**src/rtl/vertices_fetch_unit_pkg.sv**
```systemverilog
// Shared constants for the vertex ROM, fetch unit and rasterizer.
// ROM words pack {x0,y0,x1,y1} from MSB to LSB.
package vertices_fetch_unit_pkg;

  localparam int COORD_W = 13;
  localparam int DATA_W  = 4 * COORD_W;
  localparam int ADDR_W  = 8;

  localparam int X0_FLD = 3;
  localparam int Y0_FLD = 2;
  localparam int X1_FLD = 1;
  localparam int Y1_FLD = 0;

  typedef enum logic [1:0] {
    S_IDLE,
    S_FETCH,
    S_DRAIN
  } state_t;

  function automatic int fld_lsb(input int fld, input int cw);
    return fld * cw;
  endfunction

endpackage

```
**src/rtl/vertices_fetch_unit_if.sv**
```systemverilog
// Line segment handshake from the fetch unit to the rasterizer.
// Coordinates describe the head entry while line_valid is high.
interface vertices_fetch_unit_if
  import vertices_fetch_unit_pkg::*;
#(
  parameter int COORD_WIDTH = COORD_W
);

  logic                   line_valid;
  logic                   line_ready;
  logic [COORD_WIDTH-1:0] line_x0;
  logic [COORD_WIDTH-1:0] line_y0;
  logic [COORD_WIDTH-1:0] line_x1;
  logic [COORD_WIDTH-1:0] line_y1;

  modport master (
    output line_valid,
    output line_x0,
    output line_y0,
    output line_x1,
    output line_y1,
    input  line_ready
  );

  modport slave (
    input  line_valid,
    input  line_x0,
    input  line_y0,
    input  line_x1,
    input  line_y1,
    output line_ready
  );

endinterface

```
**src/rtl/vertices_fetch_unit_line_skid_fifo.sv**
```systemverilog
// Two-entry FIFO holding ROM words between capture and handshake.
// Head is read straight from storage so it stays put while stalled.
module line_skid_fifo #(
  parameter int WIDTH = 52,
  parameter int DEPTH = 2
) (
  input  logic             clk,
  input  logic             rst,
  input  logic             push,
  input  logic             pop,
  input  logic [WIDTH-1:0] din,
  output logic [1:0]       count,
  output logic [WIDTH-1:0] head
);

  localparam logic [1:0] FULL = 2'(DEPTH);

  logic [WIDTH-1:0] mem [2];
  logic             wp;
  logic             rp;

  assign head = mem[rp];

  always_ff @(posedge clk) begin
    if (rst) begin
      mem[0] <= '0;
      mem[1] <= '0;
      wp     <= 1'b0;
      rp     <= 1'b0;
      count  <= '0;
    end else begin
      if (push) begin
        mem[wp] <= din;
        wp      <= ~wp;
      end
      if (pop) begin
        rp <= ~rp;
      end
      count <= count + 2'(push) - 2'(pop);
    end
  end

  a_no_overflow: assert property (
    @(posedge clk) disable iff (rst)
    push |-> (count != FULL)
  );

endmodule

```
**src/rtl/vertices_fetch_unit.sv**
```systemverilog
// Walks the vertex ROM 0..last_addr, absorbs its read latency and
// hands one unpacked line segment per entry to the rasterizer.
module vertices_fetch_unit
  import vertices_fetch_unit_pkg::*;
#(
  parameter int COORD_WIDTH = COORD_W,
  parameter int DATA_WIDTH  = DATA_W,
  parameter int ADDR_WIDTH  = ADDR_W,
  parameter int FIFO_DEPTH  = 2
) (
  input  logic                  clk,
  input  logic                  rst,
  input  logic                  start,
  input  logic [ADDR_WIDTH-1:0] last_addr,
  output logic [ADDR_WIDTH-1:0] rom_addr,
  input  logic [DATA_WIDTH-1:0] rom_q,
  vertices_fetch_unit_if.master line,
  output logic                  busy,
  output logic                  done
);

  localparam int X0_LSB = fld_lsb(X0_FLD, COORD_WIDTH);
  localparam int Y0_LSB = fld_lsb(Y0_FLD, COORD_WIDTH);
  localparam int X1_LSB = fld_lsb(X1_FLD, COORD_WIDTH);
  localparam int Y1_LSB = fld_lsb(Y1_FLD, COORD_WIDTH);

  state_t                state;
  logic [ADDR_WIDTH-1:0] last_q;
  logic                  inflight;
  logic [1:0]            cnt;
  logic [DATA_WIDTH-1:0] head;
  logic                  pop;
  logic                  issue;
  logic [2:0]            occ;

  assign pop   = line.line_valid & line.line_ready;
  // Occupancy after this cycle's pop; capped so the FIFO cannot overflow.
  assign occ   = 3'(cnt) + 3'(inflight) - 3'(pop);
  assign issue = (state == S_FETCH) && (occ < 3'(FIFO_DEPTH));

  always_ff @(posedge clk) begin
    if (rst) begin
      state    <= S_IDLE;
      rom_addr <= '0;
      last_q   <= '0;
      inflight <= 1'b0;
      busy     <= 1'b0;
      done     <= 1'b0;
    end else begin
      done     <= 1'b0;
      inflight <= issue;
      unique case (state)
        S_IDLE: begin
          if (start) begin
            last_q   <= last_addr;
            rom_addr <= '0;
            busy     <= 1'b1;
            state    <= S_FETCH;
          end
        end
        S_FETCH: begin
          if (issue) begin
            if (rom_addr == last_q) begin
              state <= S_DRAIN;
            end else begin
              rom_addr <= rom_addr + ADDR_WIDTH'(1);
            end
          end
        end
        S_DRAIN: begin
          if (!inflight && occ == 3'd0) begin
            state <= S_IDLE;
            busy  <= 1'b0;
            done  <= 1'b1;
          end
        end
        default: state <= S_IDLE;
      endcase
    end
  end

  line_skid_fifo #(
    .WIDTH (DATA_WIDTH),
    .DEPTH (FIFO_DEPTH)
  ) u_fifo (
    .clk   (clk),
    .rst   (rst),
    .push  (inflight),
    .pop   (pop),
    .din   (rom_q),
    .count (cnt),
    .head  (head)
  );

  assign line.line_valid = (cnt != 2'd0);
  assign line.line_x0    = head[X0_LSB +: COORD_WIDTH];
  assign line.line_y0    = head[Y0_LSB +: COORD_WIDTH];
  assign line.line_x1    = head[X1_LSB +: COORD_WIDTH];
  assign line.line_y1    = head[Y1_LSB +: COORD_WIDTH];

endmodule
```
**src/flat_wrapper.sv**
```systemverilog
// flat-port wrapper written by rule: the top's interface ports become plain ports
module vertices_fetch_unit_flat import vertices_fetch_unit_pkg::*;
#(
  parameter int COORD_WIDTH = COORD_W,
  parameter int DATA_WIDTH  = DATA_W,
  parameter int ADDR_WIDTH  = ADDR_W,
  parameter int FIFO_DEPTH  = 2
)
  (clk, rst, start, last_addr, rom_addr, rom_q, busy, done, line_line_valid, line_line_x0, line_line_y0, line_line_x1, line_line_y1, line_line_ready);
  vertices_fetch_unit_if #(.COORD_WIDTH(COORD_WIDTH)) line_i ();
  input  logic clk;
  input  logic rst;
  input  logic start;
  input  logic [ADDR_WIDTH-1:0] last_addr;
  output logic [ADDR_WIDTH-1:0] rom_addr;
  input  logic [DATA_WIDTH-1:0] rom_q;
  output logic busy;
  output logic done;
  output wire logic [$bits(line_i.line_valid)-1:0] line_line_valid;
  output wire logic [$bits(line_i.line_x0)-1:0] line_line_x0;
  output wire logic [$bits(line_i.line_y0)-1:0] line_line_y0;
  output wire logic [$bits(line_i.line_x1)-1:0] line_line_x1;
  output wire logic [$bits(line_i.line_y1)-1:0] line_line_y1;
  input wire logic [$bits(line_i.line_ready)-1:0] line_line_ready;
  assign line_line_valid = line_i.line_valid;
  assign line_line_x0 = line_i.line_x0;
  assign line_line_y0 = line_i.line_y0;
  assign line_line_x1 = line_i.line_x1;
  assign line_line_y1 = line_i.line_y1;
  assign line_i.line_ready = line_line_ready;
  vertices_fetch_unit #(.COORD_WIDTH(COORD_WIDTH), .DATA_WIDTH(DATA_WIDTH), .ADDR_WIDTH(ADDR_WIDTH), .FIFO_DEPTH(FIFO_DEPTH)) u_core (.clk(clk), .rst(rst), .start(start), .last_addr(last_addr), .rom_addr(rom_addr), .rom_q(rom_q), .line(line_i), .busy(busy), .done(done));
endmodule
```
**config.mk**
```make
export PLATFORM = ihp-sg13g2
export DESIGN_NAME = vertices_fetch_unit_flat
export DESIGN_NICKNAME = d
export VERILOG_FILES = /design/src/rtl/vertices_fetch_unit_pkg.sv /design/src/rtl/vertices_fetch_unit_if.sv /design/src/rtl/vertices_fetch_unit_line_skid_fifo.sv /design/src/rtl/vertices_fetch_unit.sv /design/src/flat_wrapper.sv
export SDC_FILE = /design/constraint.sdc
export NUM_CORES = 1
export LEC_CHECK = 0
export BUFFER_PORTS_ARGS = -buffer_cell sg13g2_buf_2
export CAP_MARGIN = 20
export CORE_MARGIN = 20
export CORE_UTILIZATION = 52
export CTS_CLUSTER_DIAMETER = 50
export CTS_CLUSTER_SIZE = 5
export DETAILED_ROUTE_END_ITERATION = 12
export HOLD_SLACK_MARGIN = 0.03
export PLACE_DENSITY = 0.77
export SLEW_MARGIN = 20
export SYNTH_ARGS = -nofsm -noshare
export SYNTH_HDL_FRONTEND = slang
export SYNTH_SLANG_ARGS = --single-unit
```
**constraint.sdc**
```tcl
create_clock -name clk -period 1.7 [get_ports clk]
set_clock_uncertainty 0.15 [all_clocks]
set_input_delay 0.085 -clock clk [delete_from_list [all_inputs] [get_ports clk]]
set_output_delay 0.085 -clock clk [all_outputs]
set_load 0.02 [all_outputs]
```
==> key figures, run 1 <==
Critical path
  • Critical path class: flip-flop to primary output
  • Startpoint Class: flip-flop
  • CP Capture Type: primary output
  • CP max FO: 7
  • Setup slack, reg-to-reg: ~0.2 ns
  • Critical path arrival: between 1 and 1.5 ns
  • Worst Path Required: between 1 and 1.5 ns

Floorplan
  • Die H: around 190 µm
  • # Taps: 0
  • Row cnt: 38
  • Die ar.: between 30000 and 40000 µm²
  • Die W: 187 µm
  • I/O pin total: approximately 130
  • Floorplan core area: 21000 µm²
  • Initial Util: 0.532

Timing
  • Setup TNS Final: 0 ns
  • Max-fanout violation count: 1
  • Period minus WS final: 1.59 ns
  • Final period util: 0.933
  • Worst setup margin: 0.114 ns
  • Fmax: 630 MHz
  • Final-report hold violation count: 0
  • Final Slew Violations: 0
  • Tightest Pin Transition: 0.236 ns
  • Relative max-transition margin: 0.906
  • Unrepaired setup endpoints after global routing: no
  • Final setup fails: 0

Detailed routing
  • Via density: 5.27
  • Drt drc: 0
  • WL Metal2: 12700 µm
  • DR WL Metal3: between 10000 and 15000 µm
  • ANT nets after route: 0
  • Iter 0 DRT Violations: ~340
  • Drt wl/cell: about 23 µm
  • DRT Pass-1 Iters: 4
  • WL final: 23200 µm
  • DR vias: 5361
  • Wire length on Metal4: around 500 µm
  • Top Metal Used: Metal4

CTS
  • Post-CTS Setup Inserts: 0
  • H-tree Lvls: 5
  • Total clock sinks: 130
  • CTS tree: built
  • Total CTS buffers: 49
  • Root Driver: buf_8
  • Worst-path clk slew: 0.02 ns
  • Worst-Skew Late Latency: 0.36 ns
  • CTS Buffer Depth: 3

Pwr
  • Clk pwr share: 0.437
  • VDD IR max: 20.4 mV
  • Leakage: ~0.45 µW
  • Sw frac: 0.168
  • Register share of total power: 0.490
  • Internal: 7410 µW
  • Comb pwr share: 0.073
  • PD cells: around 560 nW/µm²
  • Sw power: 1490 µW

Layout
  • ANT cells: 0
  • Area Overhead vs Synth: 41.9%
  • Share of cells above drive strength 1: 0.185
  • Fill count: around 880
  • Fin nets: 1082

Synth
  • Ys Warns: 1
  • Synth unique cells: 34
  • Post-Syn Area: 11200 µm²
  • Post-synthesis cell count: 623
  • Seq cells post-synth: 130
  • Synth Area per Inst: 18.0 µm²
  • Main synth FF type: dfrbpq_1
  • Post-synth top area share: 0.569
  • Main area contributors after synthesis: dfrbpq_1 (57%), mux2_1 (8.4%), nand2_1 (7.3%)
  • Sequential fraction of the synthesis area: 0.569
  • Cell taking the most area after synthesis: dfrbpq_1

GRT
  • Grt ovf: 0
  • First-pass GRT wire length: about 37000 µm
  • Pin count of the biggest net entering global routing: 17
  • Antenna violations before repair: 0
  • Vias in the first global route: 5707
  • Tot GR Track Use: 0.0912

Place
  • RD Place Congestion: 0.513
  • HPWL Detailed: 17000 µm
  • I/O Buffers: 126
  • DP Worst Slack: 0.306 ns

Flow run
  • MaxCap Viol Count: 0

Hold path
  • Min-delay worst type: input pin to flip-flop

Run status
  • Violated checks: max-fanout violations
  • Status: complete, but fails checks
==> cell usage after synthesis (4+ instances only) <==
cell type,instances
nor3_1,10
a21oi_1,17
a22oi_1,55
nor2b_1,13
mux2_1,52
buf_2,18
nor2_1,24
o21ai_1,59
xor2_1,9
dfrbpq_1,130
nand3_1,4
buf_1,24
nand2_1,112
inv_1,60
buf_8,7
==> power groups by stage <==
stage | registers [µW] | logic (µW) | clock network, µW
floorplan | 4370 | 376 | 0
global placement | 4380 | 533 | 0
detailed placement | 4390 | 544 | 0
CTS | 4360 | 643 | 3920
global route | 4370 | 716 | 4070
finish | 4360 | 653 | 3890
==> critical path: stages (launching register included) <==
cell	delay, ns
dfrbpq_1	0.32
buf_8	0.15
buf_1	0.20
mux2_1	0.22
buf_2	0.11
==> registers in the layout, summed over array words and instances, names as in the netlist, named ones only <==
register,flops
u_core.state,2
u_core.u_fifo.rp,1
u_core.u_fifo.mem,104
u_core.u_fifo.count,2
u_core.inflight,1
u_core.busy,1
u_core.u_fifo.wp,1
u_core.done,1
u_core.rom_addr,8
u_core.last_q,8
==> what timing repair did <==
item,CTS,global route
setup endpoints to repair,0,1
hold buffers,66,0
resized for setup,0,1
endpoints found under the hold margin,122,0
==> cells in the final DEF (no fill, tap or decap), drive strengths merged, types with 2 or more instances in the layout <==
| master | netlist | final |
|---|---|---|
| nand4 | 3 | 3 |
| xnor2 | 2 | 2 |
| inv | 60 | 62 |
| xor2 | 9 | 9 |
| a221oi | 2 | 2 |
| a22oi | 55 | 55 |
| dfrbpq | 130 | 130 |
| dlygate4sd3 | 0 | 66 |
| buf | 50 | 248 |
| o21ai | 59 | 59 |
| nand2 | 112 | 112 |
| and3 | 3 | 3 |
| nand2b | 3 | 3 |
| a21oi | 17 | 17 |
| mux2 | 52 | 52 |
| nand3 | 4 | 4 |
| and2 | 3 | 3 |
| a21o | 2 | 2 |
| nor3 | 11 | 11 |
| nor2b | 13 | 13 |
| nor2 | 24 | 24 |
| nor4 | 3 | 3 |
| tiehi | 1 | 130 |
==> area by class of cell <==
| type | instances | area (µm²) | share of cell area |
|---|---|---|---|
| inverter | 60 | 327 | 0.0206 |
| clock inverter | 2 | 10.9 | 0.000685 |
| timing repair buffer | 265 | 2780 | 0.175 |
| tie | 130 | 943 | 0.0594 |
| multi-input combinational | 382 | 3950 | 0.249 |
| clock buffer | 49 | 1500 | 0.0947 |
| sequential | 130 | 6370 | 0.401 |
==> worst paths after layout <==
kind                                           from                                      to  depth (start not counted)
max                                       flip-flop                         line_line_x0[7]                          4
min                                       rom_q[27]  u_core.u_fifo.mem[1][27]$_SDFFCE_PN0P_                          4
max reg2reg              u_core.inflight$_SDFF_PP0_   u_core.u_fifo.mem[1][6]$_SDFFCE_PN0P_                          6
min reg2reg  u_core.u_fifo.mem[1][47]$_SDFFCE_PN0P_  u_core.u_fifo.mem[1][47]$_SDFFCE_PN0P_                          2
==> metal layers <==
metal   global-route usage  vias up
Metal5                   0        -
Metal4                   0        0
Metal3               0.142       94
Metal2               0.232     2420
Metal1                   -     2847
==> kinds of logic (layout without fill, tap and decap cells) <==
group / count (synthesis) / count (layout) / synth area share
multiplexers: 52 / 52 / 0.0843
XOR/XNOR: 11 / 11 / 0.0143
other: 1 / 130 / 0.000648
AO/OA/AOI/OAI: 135 / 135 / 0.120
flip-flops: 130 / 130 / 0.569
buffers and inverters: 110 / 376 / 0.0781
AND/OR/NAND/NOR: 184 / 184 / 0.134
==> per-stage QoR <==
| step | utilization | cells | power [µW] | instance area [µm²] | hold slack (ns) |
|---|---|---|---|---|---|
| 2_1_floorplan | - | 752 | 4750 | 12100 | 0.0306 |
| 3_3_place_gp | 0.632 | 901 | 4920 | 13300 | 0.101 |
| 3_5_place_dp | 0.632 | 901 | 4930 | 13300 | 0.106 |
| 4_1_cts | 0.755 | 1018 | 8920 | 15900 | 0.0926 |
| 5_1_grt | 0.755 | 1018 | 9160 | 15900 | 0.108 |
| 6_report | 0.755 | 1018 | 8900 | 15900 | 0.119 |
No activity file was read; power rests on OpenSTA's default activity.
==> run 2, diff against run 1 <==
CORE_MARGIN = 25   (was 20)
SETUP_SLACK_MARGIN = 0.2   (was unset)
==> key figures, run 2 (same netlist as run 1, synthesis figures left out) <==
Run status
  • Status: complete, but fails checks
  • Violated checks: max-fanout violations

Layout
  • Fill count: slightly above 800
  • Most common cell after layout, fill and taps aside: buf_2
  • Area Overhead vs Synth: 42.5%
  • Layout Cells excl Fill: 1017
  • Biggest regs: u_core.u_fifo.mem (104), u_core.last_q (8), u_core.rom_addr (8)
  • ANT cells: 0
  • Fin util: 0.761
  • Share of cells above drive strength 1: 0.199
  • Commonest non-fill, non-tap cells in the layout: buf_2 (138), tiehi (130), dfrbpq_1 (128), nand2_1 (112), dlygate4sd3_1 (68)
  • Fin nets: 1081
  • Register bank with the most flops: u_core.u_fifo.mem
  • Number of flip-flops in the largest register: about 100

Critical path
  • Critical path class: flip-flop to flip-flop
  • CP max FO: 8
  • CP Capture Type: flip-flop
  • Setup slack, reg-to-reg: 0.27 ns
  • Worst Path Required: 1.78 ns
  • Critical path arrival: 1.51 ns
  • Startpoint Class: flip-flop

CTS
  • CTS Buffer Depth: 3
  • Total CTS buffers: 49
  • Root Driver: buf_8
  • H-tree Lvls: 5
  • Worst-path clk slew: 0.03 ns
  • Total clock sinks: 130
  • Worst-Skew Late Latency: 0.36 ns
  • CTS tree: built

Pwr
  • PD cells: between 500 and 600 nW/µm²
  • Leakage: 0.451 µW
  • VDD IR max: slightly below 10 mV

Timing
  • Fmax: around 700 MHz
  • Final Slew Violations: 0
  • Unrepaired setup endpoints after global routing: no
  • Period minus WS final: 1.43 ns
  • Min Hold Slack: between 0.1 and 0.15 ns
  • Final period util: 0.839
  • Setup TNS Final: 0 ns
  • Final-report hold violation count: 0
  • Final setup fails: 0
  • Max-fanout violation count: 1
  • Relative max-transition margin: 0.909
  • Tightest Pin Transition: 0.228 ns

Floorplan
  • Floorplan core area: 21000 µm²
  • Die H: 197 µm
  • # Taps: 0
  • Row cnt: 38
  • I/O pin total: 127
  • Die W: 197 µm
  • Die ar.: a little under 40000 µm²
  • Initial Util: 0.534

Detailed routing
  • Wire length on Metal4: ~800 µm
  • Iter 0 DRT Violations: 366
  • ANT nets after route: 0
  • WL final: 24600 µm
  • DR WL Metal3: 10100 µm
  • DR vias: 5473
  • Drt drc: 0
  • Drt wl/cell: 24.2 µm
  • WL Metal2: between 10000 and 15000 µm
  • Via density: between 5 and 6
  • DRT Pass-1 Iters: 4

Hold path
  • Min-delay worst type: input pin to flip-flop

Place
  • RD Place Congestion: between 0.5 and 0.6
  • HPWL Detailed: 17500 µm
  • I/O Buffers: 126
  • Placed cells: 896

GRT
  • Grt ovf: 0
  • Metal3 GRT Util: 0.125
  • GR Metal2 Demand/Resource: 0.224
  • Antenna violations before repair: 0
  • Pin count of the biggest net entering global routing: 17
  • Vias in the first global route: around 5700
  • First-pass GRT wire length: between 30000 and 40000 µm
  • Busiest layer in global routing: Metal2
  • GRT Metal4 Usage: 0.00114
  • Tot GR Track Use: 0.0848

Flow run
  • MaxCap Viol Count: 0
==> run 2: cell count changes in the layout (fill, tap and decap cells not counted) <==
cell           change
buf_1             -15
dlygate4sd3_1      +2
buf_4              +3
dfrbpq_2           +2
buf_2              +8
dfrbpq_1           -2
buf_8              +1
==> run 2: cell type report <==
class | count | area [µm²] | area share
clock buffer | 49 | 1500 | 0.0943
sequential | 130 | 6370 | 0.399
tie | 130 | 943 | 0.0591
multi-input combinational | 382 | 3950 | 0.248
clock inverter | 2 | 10.9 | 0.000682
timing repair buffer | 264 | 2840 | 0.178
inverter | 60 | 327 | 0.0205
==> run 2: timing repair <==
action,in CTS,in global routing
endpoints found under the hold margin,123,0
gates resized for setup,4,11
setup buffers,0,2
hold buffers,68,0
pin swaps,0,0
endpoints found under the setup margin,39,78
==> run 2: worst max-delay path, stage by stage, from the launching register on <==
cell and delay, ns:
dfrbpq_1 0.23, xor2_1 0.13, nor4_2 0.19, and3_2 0.20
buf_1 0.18, a22oi_1 0.11, a21oi_1 0.10
==> run 2: layer usage <==
metal   share of wire  up-vias
Metal5              0        -
Metal2           0.56     2480
Metal1              -     2857
Metal4          0.033        0
Metal3           0.41      136
==> run 2: power by group <==
part | switching, µW | total (µW) | internal [µW]
combinational | 340 | 668 | 327
sequential | 52.5 | 4360 | 4310
clock | 1130 | 3920 | 2790
==> run 2: final timing paths <==
kind | from | to | depth (start not counted)
setup / recovery | u_core.rom_addr[1]$_SDFFE_PP0P_ | u_core.rom_addr[1]$_SDFFE_PP0P_ | 6
setup reg to reg | u_core.rom_addr[1]$_SDFFE_PP0P_ | u_core.rom_addr[1]$_SDFFE_PP0P_ | 6
hold reg to reg | u_core.u_fifo.mem[1][49]$_SDFFCE_PN0P_ | u_core.u_fifo.mem[1][49]$_SDFFCE_PN0P_ | 2
hold / removal | rom_q[2] | u_core.u_fifo.mem[1][2]$_SDFFCE_PN0P_ | 4
==> run 2: per-stage QoR <==
stage / total power [µW] / setup WS, ns / cell area, µm²
after floorplan: 4750 / 0.460 / 12100
final: 8950 / 0.274 / 16000
after CTS: 8940 / 0.201 / 15900
after global routing: 9210 / 0.203 / 16000
after global placement: 4920 / 0.353 / 13300
after detailed placement: 4930 / 0.223 / 13300
==> run 3, diff against run 2 <==
CORE_UTILIZATION = 50   (was 52)
PLACE_DENSITY = 0.78   (was 0.77)
clock period = 1.2 ns   (was 1.7 ns; I/O delays follow)
==> key figures, run 3 (same netlist as run 1, synthesis figures left out) <==
Run status
  • Status: complete, but fails checks
  • Violated checks: max-fanout violations, negative setup slack

Place
  • I/O Buffers: 126
  • RD Place Congestion: about 0.54
  • DP Worst Slack: -0.0531 ns
  • HPWL Detailed: 17600 µm
  • Post-DP Area: 13700 µm²

Timing
  • Fmax: 752 MHz
  • Final-report hold violation count: 0
  • Final period util: 1.11
  • Min Hold Slack: ~0.086 ns
  • Unrepaired setup endpoints after global routing: yes
  • Worst setup margin: -0.130 ns
  • Relative max-transition margin: 0.925
  • Final setup fails: 61
  • Period minus WS final: 1.33 ns
  • Tightest Pin Transition: between 0.15 and 0.2 ns
  • Setup TNS Final: -2.98 ns
  • Max-fanout violation count: 1
  • Final Slew Violations: 0

CTS
  • Root Driver: buf_8
  • CTS tree: built
  • Total clock sinks: 130
  • CTS Buffer Depth: 3
  • Worst-path clk slew: 0.03 ns
  • H-tree Lvls: 5
  • Worst-Skew Late Latency: approximately 0.38 ns
  • Total CTS buffers: slightly below 50

Pwr
  • Leakage: 0.432 µW
  • VDD IR max: ~16 mV
  • PD cells: ~690 nW/µm²

Floorplan
  • Die ar.: approximately 40000 µm²
  • Initial Util: 0.510
  • I/O pin total: 127
  • Floorplan core area: 21900 µm²
  • Row cnt: 39
  • # Taps: 0
  • Die H: 200 µm
  • Die W: between 150 and 200 µm

GRT
  • Tot GR Track Use: 0.0977
  • Grt ovf: 0
  • Vias in the first global route: 6035
  • Pin count of the biggest net entering global routing: 17
  • First-pass GRT wire length: 43500 µm
  • Antenna violations before repair: 0

Detailed routing
  • WL Metal2: 18600 µm
  • Via density: 5.72
  • DRT Pass-1 Iters: 4
  • Iter 0 DRT Violations: 471
  • WL final: 31800 µm
  • Wire length on Metal4: 1500 µm
  • Drt drc: 0
  • DR vias: 6123
  • DR WL Metal3: between 10000 and 15000 µm
  • Drt wl/cell: 29.7 µm
  • ANT nets after route: 0

Critical path
  • Critical path class: flip-flop to flip-flop
  • Setup slack, reg-to-reg: -0.13 ns
  • Startpoint Class: flip-flop
  • CP Capture Type: flip-flop
  • CP max FO: 6
  • Worst Path Required: 1.29 ns
  • Critical path arrival: roughly 1.4 ns

Flow run
  • MaxCap Viol Count: 0

Layout
  • Design area: 19300 µm²
  • Number of flip-flops in the largest register: between 100 and 150
  • ANT cells: 0
  • Fin nets: 1132
  • Commonest non-fill, non-tap cells in the layout: tiehi (130), dfrbpq_1 (113), buf_2 (105), buf_8 (97), dlygate4sd3_1 (64)
  • Register bank with the most flops: u_core.u_fifo.mem
  • Most common cell after layout, fill and taps aside: tiehi
  • Area Overhead vs Synth: 72.6%
  • Share of cells above drive strength 1: 0.359
  • Biggest regs: u_core.u_fifo.mem (104), u_core.last_q (8), u_core.rom_addr (8)
  • Fin util: 0.881

Hold path
  • Min-delay worst type: input pin to flip-flop
[run 3: critical path, stage by stage, from the launching register on]
cell and delay, ns:
dfrbpq_2 0.21, xor2_1 0.11, nor4_2 0.19, and3_2 0.26, buf_8 0.11, o21ai_1 0.07, a21oi_1 0.09
[run 3: final cells by class]
class / instances / area [µm²]
clock inverter: 2 / 10.9
fill: 560 / 2610
clock buffer: 52 / 1530
multi-input combinational: 382 / 4350
timing repair buffer: 315 / 5750
inverter: 60 / 341
tie: 130 / 943
sequential: 130 / 6400
[run 3: path summary, 6_finish.rpt]
path         depth (start not counted)                                   start                                     end
max                                  6         u_core.rom_addr[0]$_SDFFE_PP0P_         u_core.rom_addr[0]$_SDFFE_PP0P_
min                                  4                               rom_q[41]  u_core.u_fifo.mem[1][41]$_SDFFCE_PN0P_
max reg2reg                          6         u_core.rom_addr[0]$_SDFFE_PP0P_         u_core.rom_addr[0]$_SDFFE_PP0P_
min reg2reg                          2  u_core.u_fifo.mem[1][42]$_SDFFCE_PN0P_  u_core.u_fifo.mem[1][42]$_SDFFCE_PN0P_
[run 3: routing by layer]
metal,vias to the layer above,GRT usage,part of all wire
Metal5,-,0,0.00060
Metal4,6,0.00315,0.047
Metal3,224,0.133,0.37
Metal2,2929,0.271,0.59
Metal1,2964,-,-
[run 3: timing repair]
action	4_1_cts	5_1_grt
setup buffers	28	10
cloned	0	0
gates resized for setup	224	74
hold buffers	64	1
endpoints found under the hold margin	127	1
pin swaps	120	23
endpoints found under the setup margin	181	187
[run 3: per-stage QoR]
stage	total power [µW]	instances
global route	13700	1071
detailed placement	7080	914
global placement	7060	913
finish	13400	1071
floorplan	6750	752
CTS	13100	1060
[run 3: power breakdown]
part	internal [µW]	switching [µW]	total (µW)
Sequential	6110	77.6	6190
Clock	3980	1650	5630
Combinational	883	670	1550
